This design was run with modified .lib files in place of the original ASAP7 PDK's. Gate delays, capacitances and power were changed (see the excerpt below), so these are not the results of the original ASAP7. The PDK's .lef, .gds and wire RC files are unchanged.

<file path="src/rtl/demux_stream.sv">
// -----------------------------------------------------------------------------
// demux_stream
//   Registered 1-to-N stream demultiplexer with valid/ready flow control.
//   Every accepted word is steered by in_sel into one of CHANNELS holding
//   registers, or written to all of them when Broadcast is set. Each lane
//   drains on its own out_ready, so one stalled destination does not hold up
//   words aimed at the others. Idle lanes always present zero data.
//
// Ports
//   clk         rising-edge clock
//   rst_n       asynchronous active-low reset
//   Enable      global accept enable (0 blocks new input, drain continues)
//   Broadcast   1 = accepted word is written to every lane
//   in_data     input word
//   in_sel      destination lane index
//   in_valid    input word present
//   in_ready    block accepts a word this cycle (combinational)
//   out_data    lane i data at bits [i*WIDTH +: WIDTH], zero when idle
//   out_valid   lane i holds a word
//   out_ready   downstream i consumes the held word
//   drop_count  saturating count of words discarded for an invalid select
//   sel_error   one-cycle pulse after a discarded word
// -----------------------------------------------------------------------------
module demux_stream #(
    parameter int WIDTH    = 4,
    parameter int CHANNELS = 4,
    parameter int SEL_W    = $clog2(CHANNELS)
) (
    input  logic                      clk,
    input  logic                      rst_n,
    input  logic                      Enable,
    input  logic                      Broadcast,
    input  logic [WIDTH-1:0]          in_data,
    input  logic [SEL_W-1:0]          in_sel,
    input  logic                      in_valid,
    output logic                      in_ready,
    output logic [CHANNELS*WIDTH-1:0] out_data,
    output logic [CHANNELS-1:0]       out_valid,
    input  logic [CHANNELS-1:0]       out_ready,
    output logic [7:0]                drop_count,
    output logic                      sel_error
);

    // One bit wider than in_sel so the bound compares cleanly even when
    // CHANNELS is a power of two (every select is then legal).
    localparam logic [SEL_W:0] CH_LIM = (SEL_W+1)'(CHANNELS);

    logic [CHANNELS-1:0] slot_free_s;
    logic [CHANNELS-1:0] load_s;
    logic [CHANNELS-1:0] valid_nxt_s;
    logic [CHANNELS-1:0] valid_r;
    logic [WIDTH-1:0]    data_nxt_s [CHANNELS];
    logic [WIDTH-1:0]    data_r     [CHANNELS];
    logic                sel_ok_s;
    logic                sel_free_s;
    logic                ready_s;
    logic                fire_s;
    logic                drop_s;
    logic [7:0]          drop_nxt_s;
    logic [7:0]          drop_r;
    logic                sel_error_r;

    // Slot availability and the accept decision; depends only on the select
    // controls and lane state, never on in_valid.
    always_comb begin
        slot_free_s = ~valid_r | out_ready;
        sel_ok_s    = ({1'b0, in_sel} < CH_LIM);
        sel_free_s  = 1'b0;
        for (int i = 0; i < CHANNELS; i++) begin
            sel_free_s = sel_free_s | ((in_sel == SEL_W'(i)) & slot_free_s[i]);
        end
        if (!Enable) begin
            ready_s = 1'b0;
        end else if (Broadcast) begin
            ready_s = &slot_free_s;
        end else if (sel_ok_s) begin
            ready_s = sel_free_s;
        end else begin
            // Out-of-range selects are always taken so they can be discarded.
            ready_s = 1'b1;
        end
        fire_s = in_valid & ready_s;
        drop_s = fire_s & ~Broadcast & ~sel_ok_s;
    end

    // Per-lane next state: a load wins over a same-cycle drain, which keeps
    // each lane at one word per cycle.
    always_comb begin
        for (int i = 0; i < CHANNELS; i++) begin
            load_s[i] = fire_s & (Broadcast | (sel_ok_s & (in_sel == SEL_W'(i))));
            if (load_s[i]) begin
                valid_nxt_s[i] = 1'b1;
                data_nxt_s[i]  = in_data;
            end else if (valid_r[i] && out_ready[i]) begin
                valid_nxt_s[i] = 1'b0;
                data_nxt_s[i]  = {WIDTH{1'b0}};
            end else begin
                valid_nxt_s[i] = valid_r[i];
                data_nxt_s[i]  = data_r[i];
            end
        end
    end

    // Saturating discard counter next value.
    always_comb begin
        if (drop_s && (drop_r != 8'hFF)) begin
            drop_nxt_s = drop_r + 8'd1;
        end else begin
            drop_nxt_s = drop_r;
        end
    end

    // State registers for lanes, discard counter and error pulse.
    always_ff @(posedge clk or negedge rst_n) begin
        if (!rst_n) begin
            valid_r     <= {CHANNELS{1'b0}};
            drop_r      <= 8'd0;
            sel_error_r <= 1'b0;
            for (int i = 0; i < CHANNELS; i++) begin
                data_r[i] <= {WIDTH{1'b0}};
            end
        end else begin
            valid_r     <= valid_nxt_s;
            drop_r      <= drop_nxt_s;
            sel_error_r <= drop_s;
            for (int i = 0; i < CHANNELS; i++) begin
                data_r[i] <= data_nxt_s[i];
            end
        end
    end

    genvar g;
    for (g = 0; g < CHANNELS; g++) begin : g_lane
        assign out_data[g*WIDTH +: WIDTH] = data_r[g];
    end

    assign in_ready   = ready_s;
    assign out_valid  = valid_r;
    assign drop_count = drop_r;
    assign sel_error  = sel_error_r;

endmodule

</file>
<file path="config.mk">
export PLATFORM = asap7
export DESIGN_NAME = demux_stream
export DESIGN_NICKNAME = d
export VERILOG_FILES = /design/src/rtl/demux_stream.sv
export SDC_FILE = /design/constraint.sdc
export NUM_CORES = 1
export LEC_CHECK = 0
export BUFFER_PORTS_ARGS = -buffer_cell BUFx2_ASAP7_75t_R
export CORE_MARGIN = 1.2
export CORE_UTILIZATION = 47
export CORNER = WC
export CTS_CLUSTER_DIAMETER = 8
export DETAILED_ROUTE_END_ITERATION = 12
export GPL_TIMING_DRIVEN = 0
export HOLD_SLACK_MARGIN = 15.0
export MAX_ROUTING_LAYER = M5
export PLACE_DENSITY = 0.77
export SLEW_MARGIN = 20
export SYNTH_ARGS = -nofsm -noshare
export SYNTH_HDL_FRONTEND = slang
export SYNTH_SLANG_ARGS = --single-unit
export WC_NLDM_LIB_FILES = /design/modified/asap7sc7p5t_AO_RVT_SS_nldm_211120.lib /design/modified/asap7sc7p5t_INVBUF_RVT_SS_nldm_220122.lib /design/modified/asap7sc7p5t_OA_RVT_SS_nldm_211120.lib /design/modified/asap7sc7p5t_SIMPLE_RVT_SS_nldm_211120.lib /design/modified/asap7sc7p5t_SEQ_RVT_SS_nldm_220123.lib
</file>
<file path="constraint.sdc">
# times in ps, capacitances in fF
create_clock -name clk -period 270 [get_ports clk]
set_input_delay 27 -clock clk [delete_from_list [all_inputs] [get_ports clk]]
set_output_delay 27 -clock clk [all_outputs]
set_load 10 [all_outputs]
</file>
<file path="asap7_excerpts/config.mk">
# From asap7/config.mk (excerpt)
# The design's config.mk overrides what is set with ?=.
export DONT_USE_CELLS          = *x1p*_ASAP7* *xp*_ASAP7*
export DONT_USE_CELLS          += SDF* ICG*
export IO_PLACER_H             ?= M4
export IO_PLACER_V             ?= M5
export PLACE_DENSITY ?= 0.60
export MIN_ROUTING_LAYER       ?= M2
export MIN_CLK_ROUTING_LAYER   ?= M4
export MAX_ROUTING_LAYER       ?= M7
</file>
<file path="asap7_excerpts/tech.lef">
# From asap7/lef/asap7_tech_1x_201209.lef (excerpt)
LAYER M2
  TYPE ROUTING ;
  DIRECTION HORIZONTAL ;
  WIDTH 0.018 ;
  PITCH 0.045 0.036 ;
END M2
LAYER M3
  TYPE ROUTING ;
  DIRECTION VERTICAL ;
  PITCH 0.036 ;
  WIDTH 0.018 ;
END M3
LAYER M4
  TYPE ROUTING ;
  DIRECTION HORIZONTAL ;
  PITCH 0.048 ;
  WIDTH 0.024 ;
END M4
LAYER M5
  TYPE ROUTING ;
  DIRECTION VERTICAL ;
  PITCH 0.048 ;
  WIDTH 0.024 ;
END M5
LAYER M6
  TYPE ROUTING ;
  DIRECTION HORIZONTAL ;
  PITCH 0.064 ;
  WIDTH 0.032 ;
END M6
LAYER M7
  TYPE ROUTING ;
  DIRECTION VERTICAL ;
  PITCH 0.064 ;
  WIDTH 0.032 ;
  TYPE ROUTING ;
  DIRECTION VERTICAL ;
END M7
# From asap7/lef/asap7sc7p5t_28_R_1x_220121a.lef (excerpt)
SITE asap7sc7p5t
  CLASS CORE ;
  SIZE 0.054 BY 0.270 ;
END asap7sc7p5t
</file>
<file path="asap7_excerpts/setRC.tcl">
# From asap7/setRC.tcl (excerpt)
# kohm/um and fF/um, for estimates until the routed wires are extracted.
set_layer_rc -layer M2 -resistance 4.62311E-02 -capacitance 1.84542E-01
set_layer_rc -layer M3 -resistance 3.63251E-02 -capacitance 1.53955E-01
set_layer_rc -layer M4 -resistance 2.03083E-02 -capacitance 1.89434E-01
set_layer_rc -layer M5 -resistance 1.93005E-02 -capacitance 1.71593E-01
set_layer_rc -layer M6 -resistance 1.18619E-02 -capacitance 1.76146E-01
set_layer_rc -layer M7 -resistance 1.25311E-02 -capacitance 1.47030E-01
set_wire_rc -signal -resistance 3.23151E-02 -capacitance 1.73323E-01
set_wire_rc -clock -resistance 5.13971E-02 -capacitance 1.44549E-01
</file>
<file path="asap7_excerpts/modified/cells.lib">
/* modified .lib (not the original values) */
/* Excerpt of the modified library that the flow read. It holds, for a selection of cell families,
   the type with the most total area after synthesis of run 1. Some cells of the worst setup path
   after synthesis of run 1 are included. Some of that path's arcs have their delay table, with only
   the index points near the path's slews and loads. Of an arc's conditions, only those that set its
   delay on the path are kept. The other tables are samples, cut to their first index points. All
   files have the units and conditions of the first. Everything else is left out. */
/* /design/modified/asap7sc7p5t_AO_RVT_SS_nldm_211120.lib (modified) */
library (asap7sc7p5t_AO_RVT_SS_nldm_211120) {
  delay_model : table_lookup;
  capacitive_load_unit (1,ff);
  leakage_power_unit : "1pW";
  time_unit : "1ps";
  voltage_unit : "1V";
  nom_voltage : 0.63;
  lu_table_template (delay_template_7x7_x1) {
    variable_1 : input_net_transition;
    variable_2 : total_output_net_capacitance;
  }
  power_lut_template (power_template_7x7_x1) {
    variable_1 : input_transition_time;
    variable_2 : total_output_net_capacitance;
  }
  cell (AO21x1_ASAP7_75t_R) {
    area : 0.08748;
    leakage_power () {
      value : 2138.06;
    }
    pin (Y) {
      direction : output;
      function : "(A1 * A2) + (B)";
      max_capacitance : 46.08;
      timing () {
        related_pin : "B";
        timing_sense : positive_unate;
        timing_type : combinational;
        when : "(!A1 * A2)";
        cell_rise (delay_template_7x7_x1) {
          index_1 ("10, 20, 40");
          index_2 ("0.72, 1.44");
          values ( \
            "13.7482, 16.9019", \
            "16.0023, 19.1532", \
            "19.6332, 22.8287" \
          );
        }
      }
      internal_power () {
        related_pin : "B";
        when : "(!A1 * !A2)";
        rise_power (power_template_7x7_x1) {
          index_1 ("5, 10");
          index_2 ("0.72, 1.44");
          values ( \
            "0.0544945, 0.0562822", \
            "0.052916, 0.0547728" \
          );
        }
      }
    }
    pin (A1) {
      direction : input;
      capacitance : 0.380734;
    }
    pin (A2) {
      direction : input;
      capacitance : 0.390906;
    }
    pin (B) {
      direction : input;
      capacitance : 0.391564;
    }
  }
}
/* /design/modified/asap7sc7p5t_INVBUF_RVT_SS_nldm_220122.lib (modified) */
library (asap7sc7p5t_INVBUF_RVT_SS_nldm_211120) {
  lu_table_template (delay_template_7x7_x1) {
    variable_1 : input_net_transition;
    variable_2 : total_output_net_capacitance;
  }
  power_lut_template (power_template_7x7_x1) {
    variable_1 : input_transition_time;
    variable_2 : total_output_net_capacitance;
  }
  cell (BUFx2_ASAP7_75t_R) {
    area : 0.0729;
    leakage_power () {
      value : 2338.52;
    }
    pin (Y) {
      direction : output;
      function : "A";
      max_capacitance : 92.16;
      timing () {
        related_pin : "A";
        timing_sense : positive_unate;
        timing_type : combinational;
        cell_rise (delay_template_7x7_x1) {
          index_1 ("5, 10, 20");
          index_2 ("1.44, 2.88, 5.76");
          values ( \
            "25.3834, 30.893, 40.94", \
            "27.3564, 32.8906, 42.8343", \
            "31.0929, 36.5772, 46.6335" \
          );
        }
      }
      internal_power () {
        related_pin : "A";
        rise_power (power_template_7x7_x1) {
          index_1 ("5, 10, 20");
          index_2 ("1.44, 2.88, 5.76");
          values ( \
            "0.0999618, 0.104515, 0.108078", \
            "0.0985799, 0.10298, 0.106581", \
            "0.0955395, 0.0992683, 0.10307" \
          );
        }
      }
    }
    pin (A) {
      direction : input;
      capacitance : 0.45585;
    }
  }
  cell (INVx1_ASAP7_75t_R) {
    area : 0.04374;
    leakage_power () {
      value : 891.019;
    }
    pin (Y) {
      direction : output;
      function : "!A";
      max_capacitance : 46.08;
      timing () {
        related_pin : "A";
        timing_sense : negative_unate;
        timing_type : combinational;
        cell_rise (delay_template_7x7_x1) {
          index_1 ("5, 10");
          index_2 ("0.72, 1.44");
          values ( \
            "8.94243, 13.161", \
            "10.535, 14.7826" \
          );
        }
      }
    }
    pin (A) {
      direction : input;
      capacitance : 0.567191;
    }
  }
}
/* /design/modified/asap7sc7p5t_OA_RVT_SS_nldm_211120.lib (modified) */
library (asap7sc7p5t_OA_RVT_SS_nldm_211120) {
  lu_table_template (delay_template_7x7_x1) {
    variable_1 : input_net_transition;
    variable_2 : total_output_net_capacitance;
  }
  cell (OA211x2_ASAP7_75t_R) {
    area : 0.11664;
    leakage_power () {
      value : 2334.51;
    }
    pin (Y) {
      direction : output;
      function : "(A1 * B * C) + (A2 * B * C)";
      max_capacitance : 92.16;
      timing () {
        related_pin : "C";
        timing_sense : positive_unate;
        timing_type : combinational;
        when : "(A1 * !A2 * B)";
        cell_rise (delay_template_7x7_x1) {
          index_1 ("10, 20");
          index_2 ("1.44, 2.88");
          values ( \
            "35.4184, 41.0808", \
            "37.3562, 43.0272" \
          );
        }
      }
    }
    pin (A1) {
      direction : input;
      capacitance : 0.343914;
    }
    pin (A2) {
      direction : input;
      capacitance : 0.365866;
    }
    pin (B) {
      direction : input;
      capacitance : 0.277356;
    }
    pin (C) {
      direction : input;
      capacitance : 0.285119;
    }
  }
}
/* /design/modified/asap7sc7p5t_SIMPLE_RVT_SS_nldm_211120.lib (modified) */
library (asap7sc7p5t_SIMPLE_RVT_SS_nldm_211120) {
  lu_table_template (delay_template_7x7_x1) {
    variable_1 : input_net_transition;
    variable_2 : total_output_net_capacitance;
  }
  cell (AND4x2_ASAP7_75t_R) {
    area : 0.11664;
    leakage_power () {
      value : 3492.36;
    }
    pin (Y) {
      direction : output;
      function : "(A * B * C * D)";
      max_capacitance : 92.16;
      timing () {
        related_pin : "A";
        timing_sense : positive_unate;
        timing_type : combinational;
        cell_rise (delay_template_7x7_x1) {
          index_1 ("5, 10, 20");
          index_2 ("1.44, 2.88, 5.76");
          values ( \
            "28.842, 33.3305, 40.5255", \
            "29.4799, 33.9481, 41.167", \
            "30.8925, 35.341, 42.5569" \
          );
        }
      }
    }
    pin (A) {
      direction : input;
      capacitance : 0.436015;
    }
    pin (B) {
      direction : input;
      capacitance : 0.403015;
    }
    pin (C) {
      direction : input;
      capacitance : 0.400148;
    }
    pin (D) {
      direction : input;
      capacitance : 0.414109;
    }
  }
  cell (NAND2x1_ASAP7_75t_R) {
    area : 0.08748;
    leakage_power () {
      value : 1754.23;
    }
    pin (Y) {
      direction : output;
      function : "(!A) + (!B)";
      max_capacitance : 46.08;
    }
    pin (A) {
      direction : input;
      capacitance : 0.721421;
    }
    pin (B) {
      direction : input;
      capacitance : 0.721066;
    }
  }
  cell (NAND3x2_ASAP7_75t_R) {
    area : 0.2916;
    pin (Y) {
      direction : output;
      function : "(!A) + (!B) + (!C)";
      max_capacitance : 92.16;
      timing () {
        related_pin : "C";
        timing_sense : negative_unate;
        timing_type : combinational;
        cell_rise (delay_template_7x7_x1) {
          index_1 ("5, 10, 20");
          index_2 ("1.44, 2.88, 5.76");
          values ( \
            "17.7237, 21.9171, 30.0789", \
            "19.1018, 23.3374, 31.5201", \
            "22.0702, 26.3679, 34.4696" \
          );
        }
      }
    }
    pin (A) {
      direction : input;
      capacitance : 1.92445;
    }
    pin (B) {
      direction : input;
      capacitance : 1.87923;
    }
    pin (C) {
      direction : input;
      capacitance : 1.72089;
    }
  }
  cell (NOR2x1_ASAP7_75t_R) {
    area : 0.08748;
    leakage_power () {
      value : 2055.85;
    }
    pin (Y) {
      direction : output;
      function : "(!A * !B)";
      max_capacitance : 46.08;
      timing () {
        related_pin : "A";
        timing_sense : negative_unate;
        timing_type : combinational;
        cell_rise (delay_template_7x7_x1) {
          index_1 ("5, 10");
          index_2 ("0.72, 1.44");
          values ( \
            "9.62184, 12.8304", \
            "10.748, 13.9804" \
          );
        }
      }
    }
    pin (A) {
      direction : input;
      capacitance : 0.893195;
    }
    pin (B) {
      direction : input;
      capacitance : 0.907871;
    }
  }
  cell (OR2x2_ASAP7_75t_R) {
    area : 0.08748;
    leakage_power () {
      value : 3131.02;
    }
    pin (Y) {
      direction : output;
      function : "(A) + (B)";
      max_capacitance : 92.16;
      timing () {
        related_pin : "A";
        timing_sense : positive_unate;
        timing_type : combinational;
        cell_rise (delay_template_7x7_x1) {
          index_1 ("5, 10, 20");
          index_2 ("1.44, 2.88, 5.76");
          values ( \
            "26.5047, 31.896, 41.6538", \
            "28.418, 33.8042, 43.5927", \
            "32.0433, 37.4156, 47.1806" \
          );
        }
      }
    }
    pin (A) {
      direction : input;
      capacitance : 0.373697;
    }
    pin (B) {
      direction : input;
      capacitance : 0.384589;
    }
  }
  cell (TIEHIx1_ASAP7_75t_R) {
    area : 0.04374;
    leakage_power () {
      value : 1.27523;
    }
    pin (H) {
      direction : output;
      function : "1";
    }
  }
}
/* /design/modified/asap7sc7p5t_SEQ_RVT_SS_nldm_220123.lib (modified) */
library (asap7sc7p5t_SEQ_RVT_SS_nldm_220123) {
  lu_table_template (delay_template_7x7) {
    variable_1 : input_net_transition;
    variable_2 : total_output_net_capacitance;
  }
  power_lut_template (passive_power_template_7x1) {
    variable_1 : input_transition_time;
  }
  cell (DFFASRHQNx1_ASAP7_75t_R) {
    area : 0.37908;
    leakage_power () {
      value : 5966.54;
    }
    pin (QN) {
      direction : output;
      function : "IQN";
      max_capacitance : 46.08;
      timing () {
        related_pin : "CLK";
        timing_sense : non_unate;
        timing_type : rising_edge;
        cell_fall (delay_template_7x7) {
          index_1 ("5, 10, 20");
          index_2 ("0.72, 1.44, 2.88");
          values ( \
            "58.6521, 65.4798, 75.8426", \
            "59.9895, 66.8327, 77.1975", \
            "62.6917, 69.5177, 79.8861" \
          );
        }
      }
    }
    pin (CLK) {
      direction : input;
      capacitance : 0.451341;
      internal_power () {
        when : "(!D * !RESETN * !SETN * !QN)";
        rise_power (passive_power_template_7x1) {
          index_1 ("5, 10, 20");
          values ( \
            "0.144342, 0.143273, 0.14158" \
          );
        }
      }
    }
    pin (D) {
      direction : input;
      capacitance : 0.548923;
    }
    pin (RESETN) {
      direction : input;
      capacitance : 0.732186;
    }
    pin (SETN) {
      direction : input;
      capacitance : 1.06747;
    }
    ff (IQN,IQNN) {
      clear : "!SETN";
      clocked_on : "CLK";
      next_state : "!D";
      preset : "!RESETN";
    }
  }
}
</file>
The following results are with the modified .lib, not the original.
; ---- The excerpt's cells in the synthesized netlist of run 1
[synth_cell_usage]
columns = lib_cell, n, total_area_um2
row1 = DFFASRHQNx1, 20, 7.582
row2 = BUFx2, 26, 1.895
row3 = AO21x1, 16, 1.400
row4 = INVx1, 24, 1.050
row5 = OA211x2, 9, 1.050
row6 = NOR2x1, 7, 0.612
row7 = OR2x2, 6, 0.525
row8 = AND4x2, 4, 0.467
row9 = NAND2x1, 4, 0.350
row10 = NAND3x2, 1, 0.292
row11 = TIEHIx1, 1, 0.044
row12 = other types (13), 32, 3.645
row13 = total, 150, 18.910

; ---- Slew, load and delay along the worst setup path after synthesis of run 1
; No wires, ideal clock.
[synth_path_start]
path_kind = reg-to-reg
launch_clk_at_ps = 0.0
[synth_arcs]
columns = lib_cell, arc, edge_in_out, input_transition_ps, fanout, load_fF, arc_delay_ps, t_out_ps
row1 = DFFASRHQNx1, CLK->QN, rise->fall, 0.0, 4, 2.46, 71.5, 71.5
row2 = OA211x2, A1->Y, fall->fall, 40.6, 1, 1.01, 48.0, 119.5
row3 = BUFx6f, A->Y, fall->fall, 19.4, 6, 3.94, 31.0, 150.5
row4 = NAND3x2, C->Y, fall->rise, 14.6, 6, 2.87, 24.7, 175.2
row5 = BUFx6f, A->Y, rise->rise, 34.1, 10, 4.53, 34.2, 209.4
row6 = OA211x2, C->Y, rise->rise, 18.3, 1, 0.39, 32.9, 242.3
row7 = AO21x1, B->Y, rise->rise, 13.6, 1, 0.46, 13.4, 255.7
row8 = BUFx2, A->Y, rise->rise, 9.3, 1, 0.55, 23.7, 279.4
[synth_path_end]
t_arrival_ps = 279.4
required_ps = 245.6
setup_slack_ps = -33.8

The following results are with the modified .lib, not the original.
==> metrics.cfg, run 1 <==
[power]
ir_drop_mv = 2.94
cellLeakagePower_nw = 426
power_density_nw_per_um2 = 8960

[drt]
ant_nets = 0
dr.pass1.iters = 2
wl_m4_um = 31
first_iter_violations = 6
vias_per_cell = 5.46
wl_um = 406
wl_per_cell_um = 1.47
dr_total_vias = 1507
top_layer = M5
wl_m2_um = 153
drcViolationCount = 0
wl_m3_um = 206

[synth]
syn_area_um2 = 18.9
syn_area_per_cell_um2 = 0.126
synth_top_cell_area_share_pct = 40.1
ys_ff_latch = 20
synth.area.top_cells = DFFASRHQNx1 (40%), BUFx2 (10%), AO21x1 (7.4%), AOI21x1 (5.6%), INVx1 (5.6%)
ys_warn_count = 1
synth_comb_area_leader = compound AO/OA/AOI/OAI gates
synth_xor_area_share_pct = 0
syn_inst = 150
synth_compound_area_share_pct = 24.2
synthDistinctLibCells = 24
yosys.area.top_type = DFFASRHQNx1
synthAdderAreaFrac_pct = 0
seq_area_frac_synth_pct = 40.1
synthSimpleGateAreaFrac_pct = 16.1

[run]
cap_violations = 0

[worst_setup_path]
end_kind = output pin
crit_arrival_ps = 282
crit_fanout = 3
cp_data_required_time_ps = 243
setup.worst_path.class = flip-flop to output pin
cp-start-kind = flip-flop

[clocking]
path_clk_slew_ps = 54
root_buffer = BUFx2
ctsLongestPathBuffers = 2
h-tree-depth = 1
numCtsBuffers = 3
insertion_delay_ps = 70
cts_tree = done
clock_sinks = 20

[placement]
portBuffers = 35
placed_cell_area_um2 = 24.1
post-dp-hpwl_um = 308
dp_slack_ps = -43.0
gp_congestion = 0.516

[timing]
tightest_slew_ps = 140
rsz0062_at_grt = yes
whs_ps = 15.3
slew_violations = 0
period_share_pct = 115
clock.fmax_ghz = 3.23
finClkSkew_ps = 6.87
finalSetupViolations = 14
slew_headroom_pct = 56.4
fin_ws_ps = -39.4
period_needed_ps = 309
hold_viol = 0

[final_layout]
area_delta_synth_final_pct = 41.5
num_antenna_cells = 0
final_cell_mix = BUFx2 (56), INVx1 (20), DFFASRHQNx1 (20), TIEHIx1 (20), BUFx3 (17)
final_area_um2 = 26.8
final_common_cell = BUFx2
drive_gt1_share_pct = 50.9
nNetsFinal = 249

[global_route]
grt_max_degree = 21
grt_pass1_wl_um = 662
gr-total-overflow = 0
track_usage_pct = 8.67
grt_pass1_vias = 1446

[floorplan]
die_w_um = 8.74
rows = 22
io_pins = 45
dieHeight_um = 8.74
die_area_um2 = 76.4
start_util_pct = 50.8
coreArea_um2 = 37.2

[status]
violations = setup timing
status = finished, violations left

[min_path]
min_path_type = input pin to flip-flop

-- worst max-delay path: stages, from the launching register on --
cell	delay (ps)
DFFASRHQNx1	76
NOR2x1	16
OR3x1	52
AO31x2	21
AOI21x1	11
BUFx6f	35
-- where the power goes --
| part | internal (mW) | total (mW) | switching, mW | leakage [nW] |
|---|---|---|---|---|
| registers | 0.0505 | 0.0593 | 0.00872 | 63.6 |
| clock network | 0.00658 | 0.0262 | 0.0196 | 3.51 |
| logic | 0.0503 | 0.154 | 0.104 | 359 |
-- layer usage --
layer,vias up,track usage [%]
M5,0,2.11
M3,97,13.8
M4,19,1.86
M1,598,-
M2,793,14.5
M7,-,-
M6,0,-
-- registers in the layout, indices dropped and copies added, names as in the netlist --
register   cells
out_data      16
out_valid      4
-- path summary, 6_finish.rpt --
check | slack [ps] | start | cells after the start | to
min | 15 | out_ready[2] | 3 | out_valid[2]$_DFFE_PN0P_
max in group asynchronous | 205 | rst_n | 3 | out_data[10]$_DFFE_PN0P_
max | -39 | out_valid[1]$_DFFE_PN0P_ | 5 | in_ready
min reg2reg | 80 | out_data[3]$_DFFE_PN0P_ | 3 | out_data[3]$_DFFE_PN0P_
max reg2reg | -24 | out_valid[2]$_DFFE_PN0P_ | 7 | out_valid[1]$_DFFE_PN0P_
min in group asynchronous | 30 | rst_n | 3 | out_data[3]$_DFFE_PN0P_
-- area by class of cell --
cell class,instances,area (um2)
Sequential cell,20,7.58
Timing Repair Buffer,67,6.11
Clock buffer,3,0.219
Inverter,24,1.17
Tie cell,29,1.27
Fill cell,194,10.5
Buffer,16,1.37
Tap cell,44,1.28
Multi-Input combinational cell,73,7.76
-- Yosys cell counts --
cell type and n:
BUFx6f 4, NAND3x2 1, BUFx2 26, OR4x1 1, AO21x1 16, BUFx3 1, AO31x2 1, NAND2x1 4
TIELOx1 1, NOR2x1 7, OA211x2 9, OR3x1 2, AND2x2 2, OA22x2 1, DFFASRHQNx1 20, OAI21x1 4
AND3x1 4, AO22x1 1, AOI21x1 9, OR2x2 6, TIEHIx1 1, AND4x2 4, INVx1 24, OA21x2 1
-- through the flow --
stage / power, mW / cells / utilization (%) / TNS [ps]
after global routing: 0.249 / 276 / 71.9 / -315
after CTS: 0.236 / 270 / 69.7 / -108
after global placement: 0.209 / 256 / 64.9 / -472
final: 0.240 / 276 / 71.9 / -191
after detailed placement: 0.211 / 256 / 64.9 / -521
after floorplan: 0.185 / 177 / - / -302
-- what timing repair did --
action,CTS,global route
pin swaps,18,9
setup buffers,12,6
endpoints found under the hold margin,34,0
hold buffers,13,0
cloned,1,0
setup endpoints to repair,18,22
gates resized for setup,27,10
-- cell families after synthesis --
kind of cell           count (synthesis)
AND/OR/NAND/NOR                       31
other                                  2
flip-flops                            20
buffers and inverters                 55
AO/OA/AOI/OAI                         42
Power figures use the tool's default switching activity.
==> inputs of run 2 (changes only) <==
--- a/config.mk
+++ b/config.mk
@@ -5,7 +5,7 @@
 export SDC_FILE = /design/constraint.sdc
 export NUM_CORES = 1
 export LEC_CHECK = 0
-export BUFFER_PORTS_ARGS = -buffer_cell BUFx2_ASAP7_75t_R
+export BUFFER_PORTS_ARGS = -buffer_cell BUFx3_ASAP7_75t_R
 export CORE_MARGIN = 1.2
 export CORE_UTILIZATION = 47
 export CORNER = WC
The following results are with the modified .lib, not the original.
==> run 2 against run 1 <==
The flow still finishes with violations (setup timing). First-iteration DRC count rose to 3.3 times the previous value. Maximum frequency about the same. Largest power group unchanged. Utilization up 1.8 points. Clock-buffer cell count unchanged. Clock power down 2%. Setup slack better by 0.11 ps. Design area up 2.6%.
==> metrics.cfg, run 2 (synthesis gave the netlist of run 1 again) <==
[status]
status = finished, violations left  ; unchanged
violations = setup timing  ; unchanged

[worst_setup_path]
crit_arrival_ps = 282  ; about the same
r2r_slack_ps = -31  ; was -24 ps
cp_data_required_time_ps = 243  ; about the same
setup.worst_path.class = flip-flop to output pin  ; unchanged
crit_fanout = 3  ; unchanged
end_kind = output pin  ; unchanged
cp-start-kind = flip-flop  ; unchanged

[clocking]
numCtsBuffers = 3  ; unchanged
insertion_delay_ps = 69  ; was 70 ps
cts_tree = done  ; unchanged
path_clk_slew_ps = 51  ; was 54 ps
ctsLongestPathBuffers = 2  ; unchanged
h-tree-depth = 1  ; unchanged
clock_sinks = 20  ; unchanged
root_buffer = BUFx2  ; unchanged

[timing]
rsz0062_at_grt = yes  ; unchanged
finalSetupViolations = 17  ; was 14
slew_violations = 0  ; unchanged
finClkSkew_ps = 6.19  ; was 6.87 ps
hold_viol = 0  ; unchanged
clock.fmax_ghz = 3.23  ; about the same
whs_ps = 16.0  ; was 15.3 ps
tightest_slew_ps = 143  ; was 140 ps
period_share_pct = 115  ; about the same
fin_ws_ps = -39.3  ; was -39.4 ps
period_needed_ps = 309  ; about the same
slew_headroom_pct = 55.4  ; was 56.4%
setup_tns_ps = -199  ; was -191 ps

[final_layout]
nNetsFinal = 252  ; was 249
largest_reg_flops = 16  ; unchanged
drive_gt1_share_pct = 51.1  ; was 50.9%
regArea_um2 = 7.58  ; unchanged
final_cell_mix = BUFx3 (45), BUFx2 (30), INVx1 (21)  ; was BUFx2 (56), INVx1 (20), DFFASRHQNx1 (20), TIEHIx1 (20), BUFx3 (17)
utilization_pct = 73.7  ; was 71.9%
final_common_cell = BUFx3  ; was BUFx2
multiInputGateArea_um2 = 7.76  ; unchanged
fillers = 203  ; was 194
area_delta_synth_final_pct = 45.1  ; was 41.5%
fin_cells = 279  ; was 276
num_antenna_cells = 0  ; unchanged

[min_path]
min_path_type = input pin to flip-flop  ; unchanged

[power]
ir_drop_mv = 2.84  ; was 2.94 mV
cellLeakagePower_nw = 450  ; was 426 nW
power_density_nw_per_um2 = 8890  ; was 8960 nW/um2

[drt]
drcViolationCount = 0  ; unchanged
first_iter_violations = 20  ; was 6
dr.pass1.iters = 2  ; unchanged
vias_per_cell = 5.32  ; was 5.46
wl_um = 419  ; was 406 um
wl_per_cell_um = 1.50  ; was 1.47 um
ant_nets = 0  ; unchanged
dr_total_vias = 1484  ; was 1507

[floorplan]
start_util_pct = 50.8  ; unchanged
die_area_um2 = 76.4  ; unchanged
die_w_um = 8.74  ; unchanged
dieHeight_um = 8.74  ; unchanged
coreArea_um2 = 37.2  ; unchanged
rows = 22  ; unchanged
io_pins = 45  ; unchanged

[global_route]
gr-total-overflow = 0  ; unchanged
grt_max_degree = 21  ; unchanged
track_usage_pct = 9.07  ; was 8.67%
grt_pass1_vias = 1489  ; was 1446
grt_pass1_wl_um = 685  ; was 662 um

[placement]
portBuffers = 35  ; unchanged
dp.cells = 256  ; unchanged
gp_congestion = 0.512  ; was 0.516
post-dp-hpwl_um = 322  ; was 308 um

[run]
cap_violations = 0  ; unchanged

==> run 2: cell types whose count changed in the layout (fill, tap and decap cells not counted) <==
cell and change:
BUFx3 +28, BUFx2 -26, BUFx6f +1, INVx1 +1, INVx2 -1
==> run 2: what timing repair did <==
action                                 in CTS  in global routing
pin swaps                                  18                  3
setup endpoints to repair                  17                 22
resized for setup                          19                  9
cloned                                      1                  0
setup buffers                              13                  7
hold buffers                               14                  1
endpoints found under the hold margin      35                  1
==> run 2: critical path, cell delays in order, from the launching register on <==
cell         delay, ps
DFFASRHQNx1         77
NOR2x1              16
OR3x1               52
AO31x2              21
AOI21x1             12
BUFx6f              35
==> run 2: worst paths after layout <==
path | from | end | depth (start not counted)
setup / recovery | out_valid[1]$_DFFE_PN0P_ | in_ready | 5
hold / removal | in_data[3] | out_data[15]$_DFFE_PN0P_ | 4
setup reg to reg | out_valid[1]$_DFFE_PN0P_ | out_valid[1]$_DFFE_PN0P_ | 7
hold reg to reg | out_data[15]$_DFFE_PN0P_ | out_data[15]$_DFFE_PN0P_ | 2
max in group asynchronous | rst_n | out_data[14]$_DFFE_PN0P_ | 3
min in group asynchronous | rst_n | out_data[2]$_DFFE_PN0P_ | 3
==> run 2: layer usage <==
layer  wire [um]  GRT usage, %  part of all wire [%]
M2           145          13.5                    35
M7             0             -                     0
M6             0             -                     0
M4            33          1.92                   7.9
M3           221          15.8                    53
M5            18          2.33                   4.3
==> run 2: where the power goes <==
part	leakage, nW	switching, mW	internal (mW)
combinational	383	0.104	0.0545
sequential	63.6	0.00886	0.0505
clock	3.51	0.0191	0.00658
==> run 2: area by class of cell <==
class	count	share of cell area [%]
tap	44	4.68
buffer	15	4.57
multi-input combinational	73	28.3
timing repair buffer	71	25.2
inverter	24	4.20
tie	29	4.62
sequential	20	27.6
clock buffer	3	0.797
==> run 2: metrics by stage <==
stage	setup slack, ps	power, mW	instance area [um2]
final	-39.3	0.244	27.4
after global routing	-52.3	0.254	27.4
after CTS	-38.8	0.241	26.5
after detailed placement	-44.5	0.217	24.6
after global placement	-39.5	0.215	24.6
after floorplan	-28.7	0.185	20.3
